$ cat src/rtl/beat_sequencer.sv
// Configurable machine-cycle beat sequencer for the hardwired controller.
// Emits one-hot beat strobes on t3. The controller can shorten, lengthen
// or stop machine cycles. Free-run and single-step operation are supported.
module beat_sequencer #(
  parameter int NUM_BEATS  = 4,
  parameter int NORMAL_LEN = 2,
  parameter int CNT_W      = 16,
  localparam int IDX_W     = (NUM_BEATS > 1) ? $clog2(NUM_BEATS) : 1
) (
  input  logic                 t3,
  input  logic                 clr,
  input  logic                 run,
  input  logic                 step,
  input  logic                 short,
  input  logic                 long,
  input  logic                 stop,
  output logic [NUM_BEATS-1:0] w,
  output logic [IDX_W-1:0]     beat_idx,
  output logic                 cycle_first,
  output logic                 cycle_last,
  output logic                 halted,
  output logic [CNT_W-1:0]     cycle_count
);

  typedef enum logic [1:0] {
    ST_IDLE = 2'd0,
    ST_BEAT = 2'd1,
    ST_HALT = 2'd2
  } state_t;

  // Index of the hard-cap beat, and of the last beat of a normal-length cycle.
  localparam logic [IDX_W-1:0] LAST_IDX = IDX_W'(NUM_BEATS - 1);
  localparam logic [IDX_W-1:0] NORM_IDX = IDX_W'(NORMAL_LEN - 1);

  state_t               state_reg, state_next;
  logic [IDX_W-1:0]     beat_idx_reg, beat_idx_next;
  logic [NUM_BEATS-1:0] w_reg, w_next;
  logic [CNT_W-1:0]     cycle_count_reg, cycle_count_next;
  logic                 stop_pend_reg, stop_pend_next;
  logic                 end_beat;

  // State register: clr wins over everything, including a cycle in flight.
  always_ff @(posedge t3) begin
    if (clr) begin
      state_reg       <= ST_IDLE;
      beat_idx_reg    <= '0;
      w_reg           <= '0;
      cycle_count_reg <= '0;
      stop_pend_reg   <= 1'b0;
    end else begin
      state_reg       <= state_next;
      beat_idx_reg    <= beat_idx_next;
      w_reg           <= w_next;
      cycle_count_reg <= cycle_count_next;
      stop_pend_reg   <= stop_pend_next;
    end
  end

  // Next-state logic.
  // The current beat ends the cycle on short, at the cap, or once the
  // normal length has been reached without a long request.
  always_comb begin
    end_beat = (state_reg == ST_BEAT) &&
               (short || (beat_idx_reg == LAST_IDX) ||
                ((beat_idx_reg >= NORM_IDX) && !long));

    state_next       = state_reg;
    beat_idx_next    = beat_idx_reg;
    cycle_count_next = cycle_count_reg;
    stop_pend_next   = stop_pend_reg;

    unique case (state_reg)
      ST_IDLE: begin
        beat_idx_next = '0;
        if (run || step) begin
          state_next = ST_BEAT;
        end
      end
      ST_BEAT: begin
        // step is deliberately ignored here and is not remembered.
        if (end_beat) begin
          cycle_count_next = cycle_count_reg + CNT_W'(1);
          beat_idx_next    = '0;
          stop_pend_next   = 1'b0;
          if (stop_pend_reg || stop) begin
            state_next = ST_HALT;
          end else if (run) begin
            state_next = ST_BEAT;
          end else begin
            state_next = ST_IDLE;
          end
        end else begin
          // A mid-cycle stop is remembered, but the cycle always completes.
          stop_pend_next = stop_pend_reg | stop;
          beat_idx_next  = beat_idx_reg + IDX_W'(1);
        end
      end
      ST_HALT: begin
        // Only step releases HALT; run on its own keeps it parked.
        beat_idx_next = '0;
        if (step) begin
          state_next = ST_BEAT;
        end
      end
      default: begin
        state_next    = ST_IDLE;
        beat_idx_next = '0;
      end
    endcase
  end

  // Decode the registered beat strobe one bit at a time from the next state.
  for (genvar gi = 0; gi < NUM_BEATS; gi++) begin : g_w_decode
    assign w_next[gi] = (state_next == ST_BEAT) && (beat_idx_next == IDX_W'(gi));
  end

  // Output logic: cycle_last follows the live inputs; the others come from registers.
  always_comb begin
    w           = w_reg;
    beat_idx    = beat_idx_reg;
    cycle_count = cycle_count_reg;
    halted      = (state_reg == ST_HALT);
    cycle_first = (state_reg == ST_BEAT) && (beat_idx_reg == '0);
    cycle_last  = end_beat;
  end

endmodule

$ cat config.mk
export PLATFORM = ihp-sg13g2
export DESIGN_NAME = beat_sequencer
export DESIGN_NICKNAME = d
export VERILOG_FILES = /design/src/rtl/beat_sequencer.sv
export SDC_FILE = /design/constraint.sdc
export NUM_CORES = 1
export LEC_CHECK = 0
export BUFFER_PORTS_ARGS = -buffer_cell sg13g2_buf_2
export CORE_ASPECT_RATIO = 0.9
export CORE_MARGIN = 20
export CORE_UTILIZATION = 45
export DETAILED_ROUTE_END_ITERATION = 6
export PLACE_DENSITY = 0.74
export SLEW_MARGIN = 25
export SYNTH_ARGS = -nofsm -noshare
export SYNTH_HDL_FRONTEND = slang
export SYNTH_SLANG_ARGS = --single-unit
$ cat constraint.sdc
create_clock -name t3 -period 1.1 [get_ports t3]
set_input_delay 0.165 -clock t3 [delete_from_list [all_inputs] [get_ports t3]]
set_output_delay 0.165 -clock t3 [all_outputs]
set_load 0.005 [all_outputs]
==> results.py, run 1 <==
metrics = {
    "floorplan": {
        "rows": 17,
        "start_util_pct": 48.58,
        "taps": 0,
        "boundaryPins": 32,
        "die_h_um": 109.0,
        "core-area_mm2": 0.004904,
        "dieArea_mm2": 0.01272,
        "die_w_um": 116.7,
    },
    "sta": {
        "worst_slew_pin_slew_ps": 167.8,
        "maxSlewHeadroom_pct": 93.31,
        "final_max_slew_viol_count": 0,
        "period_minus_slack_ps": 1075,
        "skew_ps": 2.252,
        "setup_slack_ps": 24.85,
        "final.period_utilization_pct": 97.74,
        "fanout_violations": 0,
        "setup_viol": 0,
        "fmax_mhz": 930.1,
        "rsz0062_at_grt": "true",
        "hold_violations": 0,
    },
    "yosys": {
        "synth.distinct_cells": 29,
        "yosys.area.top_type": "dfrbpq_1",
        "synth_area_mm2": 0.002382,
        "yosysWarnings": 1,
        "synth_seq_area_share_pct": 51.41,
        "synth_top_area_share_pct": 51.41,
        "synth-seq-cells": 25,
        "synth_cells": 142,
        "syn_area_per_cell_um2": 16.78,
        "ys.flop_type": "dfrbpq_1",
        "synth_area_leaders": "dfrbpq_1 (51%), mux2_1 (7.6%), nor2_1 (6.1%)",
    },
    "finish": {
        "stdcell_area_mm2": 0.003088,
        "drive_above_1_share_pct": 23.32,
        "area_growth_pct": 29.63,
        "antenna_cells": 0,
        "nets": 229,
        "largest_reg_flops": 16,
        "stdcell_count": 223,
    },
    "place": {
        "dpl-instance-area_mm2": 0.002921,
        "hpwlAfterDp_um": 3415,
        "dp_slack_ps": -39.09,
        "globalplace.congestion": 0.5038,
        "dp_cells": 212,
        "port_buffers": 31,
    },
    "clocking": {
        "cts_tree": "done",
        "cts_htree_levels": 2,
        "clk_latency_ps": 190,
        "cts.clk_slew.worst_paths_ps": 50,
        "root_buffer": "buf_4",
        "clockBufferDepth": 2,
        "numClockSinks": 25,
        "cts_made_buffers": 5,
    },
    "routing": {
        "antenna_left": 0,
        "post_drt_wl_per_cell_um": 19.48,
        "vias": 1108,
        "drcViolationCount": 0,
        "drt_iter0_markers": 80,
        "wl_um": 4344,
        "via_per_inst": 4.969,
        "drt-pass1-iter-count": 4,
    },
    "critical_path": {
        "crit_start": "cycle_count[0]",
        "crit_path_start_kind": "flop",
        "worst_ep_arrival_time_ps": 1160,
        "r2r-start": "cycle_count[0]",
        "r2r_cells": 6,
        "endpoint_kind": "flop",
        "critPathRequiredTime_ps": 1180,
        "crit_fanout": 8,
        "critical_path_class": "flop to flop",
        "reg2reg_slack_ps": 20,
        "r2r-end": "cycle_count[6]",
    },
    "grt": {
        "grt_overflow": 0,
        "grt_pass1_vias": 1075,
        "grt_pass1_wl_um": 6854,
        "grt_usage_pct": 4.789,
        "grt_antenna_before_repair": 0,
        "grt_start_max_net_pins": 9,
    },
    "flow_run": {
        "maxCapViolCount": 0,
    },
    "worst_hold_path": {
        "hp-class": "input port to flop",
        "holdPathStages": 2,
        "hold_start": "clr",
        "holdPathEnd": "cycle_count[3]",
    },
    "power": {
        "powerDensity_mw_per_mm2": 575.5,
        "max-vdd-ir-drop_mv": 4.195,
        "p_total_mw": 1.777,
        "p_leak_nw": 128.3,
    },
    "status": {
        "status": "completed",
    },
}
layout by cell type (no fill, tap or decap), drive strengths merged:
cell type  Yosys  final
buf            6     61
tiehi          1     25
dfrbpq        25     25
nor2          20     20
inv           11     14
nor2b         12     12
mux2          10     10
a21oi          9      9
nor3           9      9
nand2          5      5
nand3          5      5
nor4           5      5
nand2b         4      4
o21ai          4      4
a21o           3      3
or3            3      3
and2           2      2
nand4          2      2
a221oi         1      1
xnor2          1      1
or4            1      1
and4           1      1
and3           1      1
synthesized netlist by cell type, types with 2 or more instances:
master and count:
a21o_1 3, a21oi_1 9, and2_1 2, buf_1 2, buf_4 2, dfrbpq_1 25
inv_1 11, mux2_1 10, nand2_1 5, nand2b_1 4, nand3_1 5, nand4_1 2
nor2_1 20, nor2b_1 11, nor3_1 9, nor4_1 5, o21ai_1 4, or3_1 2
area by class of cell:
type,instances,area [um2]
clock buffer,5,72.58
multi-input combinational,98,1029
tie,25,181.4
clock inverter,3,16.33
sequential,25,1228
timing repair buffer,56,500.8
fill,261,1816
inverter,11,59.88
kinds of logic (layout without fill, tap and decap cells):
kind of cell / after synthesis / count (layout) / share of synthesized area (%)
AND/OR/NAND/NOR: 70 / 70 / 26.58
multiplexers: 10 / 10 / 7.616
XOR/XNOR: 1 / 1 / 0.6093
AO/OA/AOI/OAI: 17 / 17 / 7.159
buffers and inverters: 18 / 75 / 6.321
other: 1 / 25 / 0.3046
flip-flops: 25 / 25 / 51.41
worst max-delay path, cell delays in order (launching register included):
cell	delay (ps)
dfrbpq_1	190
and3_2	160
nand4_1	90
buf_4	120
buf_1	100
nor3_1	120
mux2_1	180
how the worst max path moves through the flow:
stage | endpoint | slack (ps) | depth (start not counted)
after floorplan | cycle_count[13] | 7 | 5
after global placement | cycle_count[15] | 40 | 4
after detailed placement | cycle_count[14] | -40 | 4
after CTS | cycle_count[15] | -1 | 4
after global routing | cycle_count[7] | -40 | 6
final | cycle_count[6] | 20 | 6
power by group:
| part | internal, mW | switching [mW] |
|---|---|---|
| clock network | 0.176 | 0.200 |
| registers | 1.25 | 0.00702 |
| logic | 0.0596 | 0.0806 |
| total | 1.49 | 0.287 |
metrics by stage:
step	hold WS [ps]	TNS, ps	util (%)
6_report	134.5	0	62.97
4_1_cts	132.2	-1.129	61.82
2_1_floorplan	265.3	0	-
5_1_grt	128.5	-108.9	62.97
3_5_place_dp	297.9	-39.09	59.56
3_3_place_gp	275.8	0	59.56
routing by layer:
metal / share of wire [%] / routed length, um / vias up / track usage (%)
Metal3: 39 / 1704 / 18 / 7.248
Metal1: - / - / 634 / -
Metal4: 1.6 / 70 / 0 / 0
Metal5: 0 / 0 / - / 0
Metal2: 59 / 2570 / 456 / 12.60
what timing repair did:
item	in CTS	in global routing
hold buffers	0	0
endpoints found under the setup margin	2	13
hold endpoints to repair	0	0
resized for setup	2	8
setup buffers	1	2
pin swaps	1	1
Power figures use the tool's default switching activity.
==> inputs of run 2 (changes only) <==
ABC_AREA = 1   (was not set)
PLACE_DENSITY = 0.75   (was 0.74)
==> results.py, run 2 <==
metrics = {
    "critical_path": {
        "worst_ep_arrival_time_ps": 1360,
        "critical_path_class": "flop to flop",
        "critPathRequiredTime_ps": 1180,
        "crit_fanout": 5,
        "crit_path_start_kind": "flop",
        "endpoint_kind": "flop",
        "r2r_cells": 9,
    },
    "routing": {
        "post_drt_wl_per_cell_um": 18.84,
        "antenna_left": 0,
        "vias": 1070,
        "metal2Wirelength_um": 2413,
        "dr_wl_metal4_um": 107,
        "drt_iter0_markers": 41,
        "route.metal3.wl_um": 1661,
        "drt-pass1-iter-count": 4,
        "via_per_inst": 4.820,
        "wl_um": 4182,
        "drcViolationCount": 0,
    },
    "sta": {
        "period_minus_slack_ps": 1281,
        "fanout_violations": 0,
        "skew_ps": 4.683,
        "final.period_utilization_pct": 116.5,
        "maxSlewHeadroom_pct": 92.65,
        "final_max_slew_viol_count": 0,
        "fmax_mhz": 780.4,
        "rsz0062_at_grt": "true",
        "setup_slack_ps": -181.3,
        "worst_slew_pin_slew_ps": 184.2,
        "hold_violations": 0,
        "setup_viol": 7,
    },
    "power": {
        "max-vdd-ir-drop_mv": 7.482,
        "p_leak_nw": 103.1,
        "powerDensity_mw_per_mm2": 605.0,
    },
    "clocking": {
        "cts_tree": "done",
        "clk_latency_ps": 200,
        "cts_htree_levels": 2,
        "cts_made_buffers": 5,
        "root_buffer": "buf_4",
        "cts.clk_slew.worst_paths_ps": 50,
        "hold_buffers": 0,
        "numClockSinks": 25,
        "clockBufferDepth": 2,
    },
    "grt": {
        "grt_overflow": 0,
        "grt_antenna_before_repair": 0,
        "grt_pass1_wl_um": 6926,
        "grt_usage_pct": 5.476,
        "grt_pass1_vias": 1137,
        "grt_start_max_net_pins": 9,
    },
    "place": {
        "hpwlAfterDp_um": 3356,
        "port_buffers": 31,
        "globalplace.congestion": 0.5227,
        "dp_cells": 209,
    },
    "finish": {
        "final_core_util_pct": 66.90,
        "nets": 228,
        "drive_above_1_share_pct": 27.93,
        "fillers": 220,
        "antenna_cells": 0,
        "largest_reg_flops": 16,
        "final_cell_mix": "buf_2 (31), buf_1 (31), tiehi (25), nor2_1 (23)",
        "area_growth_pct": 38.94,
        "stdcell_count": 222,
    },
    "yosys": {
        "synth.distinct_cells": 21,
        "synth_common_cells": "dfrbpq_1 (25), nor2_1 (25), inv_1 (18)",
        "synth_seq_area_share_pct": 58.80,
        "synth_area_mm2": 0.002083,
        "yosys.area.top_type": "dfrbpq_1",
        "syn_area_per_cell_um2": 16.02,
        "synth_area_leaders": "dfrbpq_1 (59%), nor2_1 (8.7%), nor3_1 (7.0%)",
        "ys.flop_type": "dfrbpq_1",
        "synth_cells": 130,
        "synth_top_area_share_pct": 58.80,
        "yosysWarnings": 1,
        "synth-seq-cells": 25,
    },
    "status": {
        "status": "finished, violations left",
        "violations": "negative setup slack",
    },
    "floorplan": {
        "dieArea_mm2": 0.01168,
        "die_w_um": 111.7,
        "rows": 16,
        "die_h_um": 104.5,
        "taps": 0,
        "start_util_pct": 48.15,
        "boundaryPins": 32,
        "core-area_mm2": 0.004326,
    },
    "flow_run": {
        "maxCapViolCount": 0,
    },
    "worst_hold_path": {
        "hp-class": "input port to flop",
        "holdPathStages": 2,
    },
}
## run 2: cell types whose count changed after synthesis, sizes merged, moves of 4 or more
cell / change
nor2b: -5
nor3: +9
inv: +8
nand2: +9
a21oi: -9
mux2: -10
nor2: +9
buf: -4
nor4: -4
## run 2: worst paths after layout
path / endpoint / startpoint / slack (ps)
hold / removal: w[1] / clr / 110
hold reg to reg: cycle_count[14] / cycle_count[14] / 320
setup reg to reg: cycle_count[14] / cycle_count[0] / -180
setup / recovery: cycle_count[14] / cycle_count[0] / -180
## run 2: metrics by stage
step                setup TNS (ps)  setup slack, ps  total power, mW  hold slack [ps]  area [um2]
detailed placement           -1061           -219.8            1.387            308.5        2718
CTS                         -872.0           -193.4            1.759            99.62        2865
global placement            -744.1           -166.3            1.382            304.8        2718
floorplan                   -896.9           -251.3            1.335            223.7        2263
finish                      -771.4           -181.3            1.751            111.4        2894
global route                 -1833           -301.3            1.814            102.5        2894
## run 2: repair_timing
| item | CTS | global route |
|---|---|---|
| gates resized for setup | 6 | 8 |
| setup buffers | 22 | 3 |
| pin swaps | 6 | 3 |
| endpoints found under the setup margin | 8 | 15 |
## run 2: cell families after synthesis
| kind of cell | synth area share [%] |
|---|---|
| AO/OA/AOI/OAI | 2.002 |
| flip-flops | 58.80 |
| AND/OR/NAND/NOR | 32.93 |
| other | 0.3484 |
| buffers and inverters | 5.923 |
## run 2: cell type report
class,instances,area [um2],share of cell area (%)
sequential,25,1234,42.63
tie,25,181.4,6.270
timing repair buffer,62,506.2,17.49
clock inverter,3,16.33,0.5643
multi-input combinational,83,772.9,26.71
inverter,19,110.7,3.824
clock buffer,5,72.58,2.508
## run 2: layer usage
layer,global-route usage [%],part of all wire [%]
Metal5,0,0
Metal2,14.90,58
Metal4,0,2.6
Metal3,7.953,40
## run 2: critical path: stages, from the launching register on
cell      delay, ps
dfrbpq_1        200
nand3_1         100
nor3_2          110
nand3_1         130
nor3_2          100
nand3_1         120
nor3_2          170
and2_2          170
nor2_2           40
nor2_2           40
## run 2: report_power, final
group / internal (mW) / switching [mW]
logic: 0.0502 / 0.0647
clock network: 0.176 / 0.197
registers: 1.25 / 0.00810
total: 1.48 / 0.270
==> inputs of run 3 (changes only) <==
CELL_PAD_IN_SITES_DETAIL_PLACEMENT = 0   (was not set)
CELL_PAD_IN_SITES_GLOBAL_PLACEMENT = 1   (was not set)
CORE_UTILIZATION = 37   (was 45)
PLACE_DENSITY = 0.79   (was 0.75)
==> results.py, run 3 (synthesis results as in run 2) <==
metrics = {
    "clocking": {
        "clk_latency_ps": 190,
        "root_buffer": "buf_4",
        "clockBufferDepth": 2,
        "hold_buffers": 0,
        "cts.clk_slew.worst_paths_ps": 50,
        "cts_tree": "done",
        "cts_htree_levels": 2,
        "cts_made_buffers": 5,
        "numClockSinks": 25,
    },
    "floorplan": {
        "dieArea_mm2": 0.01324,
        "core-area_mm2": 0.005356,
        "boundaryPins": 32,
        "die_w_um": 119.1,
        "start_util_pct": 38.89,
        "rows": 18,
        "taps": 0,
        "die_h_um": 111.2,
    },
    "finish": {
        "mostFrequentLayoutCell": "buf_1",
        "final_core_util_pct": 54.23,
        "nets": 232,
        "final_cell_mix": "buf_1 (35), buf_2 (31), tiehi (25), nor2_1 (22), dfrbpq_1 (22)",
        "stdcell_count": 226,
        "area_growth_pct": 39.46,
        "drive_above_1_share_pct": 25.22,
        "antenna_cells": 0,
        "stdcell_area_mm2": 0.002905,
        "largest_reg_flops": 16,
    },
    "critical_path": {
        "crit_path_max_incr_delay_ps": 200,
        "worst_ep_arrival_time_ps": 1350,
        "critPathRequiredTime_ps": 1180,
        "path_cells": "nor2_2 > nor2b_1 > nor2_2 > nor2b_2 > nand3_1 > nor3_2 > nand3_1 > nor3_2 > and2_2 > nor2_2 > nor2_2",
        "critPathSlowestCell": "dfrbpq_2",
        "worst-path-buf-inv": 0,
        "endpoint_kind": "flop",
        "critical_path_class": "flop to flop",
        "critPathTopFamily": "simple AND/OR/NAND/NOR gates",
        "crit_path_frequent_cell": "nor2_2",
        "crit_fanout": 5,
        "crit_path_start_kind": "flop",
    },
    "sta": {
        "skew_ps": 1.606,
        "rsz0062_at_grt": "true",
        "fin_hold_ws_ps": 158.4,
        "final_max_slew_viol_count": 0,
        "setup_slack_ps": -171.0,
        "fmax_mhz": 786.8,
        "fin_setup_tns_ps": -621.4,
        "worst_slew_pin_slew_ps": 173.8,
        "fanout_violations": 0,
        "maxSlewHeadroom_pct": 93.07,
        "final.period_utilization_pct": 115.5,
        "setup_viol": 5,
        "hold_violations": 0,
        "period_minus_slack_ps": 1271,
    },
    "power": {
        "combPwrFrac_pct": 6.5,
        "powerDensity_mw_per_mm2": 601.1,
        "p_total_mw": 1.746,
        "power.share.switching_pct": 15.21,
        "clkPwrFrac_pct": 21.3,
        "p_leak_nw": 159.4,
        "cellInternalPower_mw": 1.480,
        "max-vdd-ir-drop_mv": 3.697,
        "netSwitchingPower_mw": 0.2656,
        "power_frac_seq_pct": 72.2,
    },
    "place": {
        "dpl-instance-area_mm2": 0.002732,
        "port_buffers": 31,
        "globalplace.congestion": 0.4889,
        "dp_cells": 211,
        "hpwlAfterDp_um": 3190,
        "dp_slack_ps": -209.5,
    },
    "routing": {
        "vias": 1022,
        "dr_wl_metal4_um": 40,
        "antenna_left": 0,
        "route.metal3.wl_um": 1578,
        "drcViolationCount": 0,
        "drt_iter0_markers": 36,
        "drt-pass1-iter-count": 4,
        "metal2Wirelength_um": 2313,
        "post_drt_wl_per_cell_um": 17.40,
        "wl_um": 3932,
        "via_per_inst": 4.522,
    },
    "grt": {
        "grt_pass1_wl_um": 6127,
        "grt_pass1_vias": 1050,
        "grt_overflow": 0,
        "grt_start_max_net_pins": 9,
        "grt_antenna_before_repair": 0,
        "grt_usage_pct": 4.272,
    },
    "status": {
        "violations": "negative setup slack",
        "status": "finished, violations left",
    },
    "worst_hold_path": {
        "hp-class": "input port to flop",
    },
    "flow_run": {
        "maxCapViolCount": 0,
    },
}
[run 3: path summary, 6_finish.rpt]
check,slack (ps),cells past startpoint,endpoint,startpoint
hold / removal,160,3,w[1],short
setup / recovery,-170,11,cycle_count[14],beat_idx[0]
hold reg to reg,320,2,cycle_count[11],cycle_count[11]
setup reg to reg,-170,11,cycle_count[14],beat_idx[0]
[run 3: per-layer routing]
metal | vias to the layer above | global-route usage, % | part of all wire (%)
Metal5 | - | 0 | 0
Metal4 | 0 | 0 | 1.0
Metal3 | 6 | 6.536 | 40
Metal2 | 423 | 11.15 | 59
Metal1 | 593 | - | -
[run 3: area by class of cell]
| class | instances | area (um2) |
|---|---|---|
| Clock inverter | 3 | 16.33 |
| Inverter | 19 | 110.7 |
| Sequential cell | 25 | 1230 |
| Multi-Input combinational cell | 83 | 758.4 |
| Clock buffer | 5 | 72.58 |
| Timing Repair Buffer | 66 | 535.2 |
| Fill cell | 336 | 2451 |
| Tie cell | 25 | 181.4 |
[run 3: power groups by stage]
stage | Combinational (mW) | Sequential, mW | Clock, mW
after floorplan | 0.0548 | 1.28 | 0
after global placement | 0.108 | 1.28 | 0
after detailed placement | 0.110 | 1.28 | 0
after CTS | 0.112 | 1.26 | 0.389
after global routing | 0.129 | 1.26 | 0.422
final | 0.114 | 1.26 | 0.372
[run 3: timing repair]
action / in CTS / in global routing
gates resized for setup: 4 / 5
setup endpoints to repair: 6 / 13
pin swaps: 4 / 4
gates cloned: 0 / 0
setup buffers: 3 / 5
[run 3: worst register-to-register path, stage by stage (launching register included)]
cell,delay [ps]
dfrbpq_2,200
nor2_2,40
nor2b_1,70
nor2_2,50
nor2b_2,50
nand3_1,120
nor3_2,100
nand3_1,120
nor3_2,170
and2_2,170
nor2_2,40
nor2_2,40
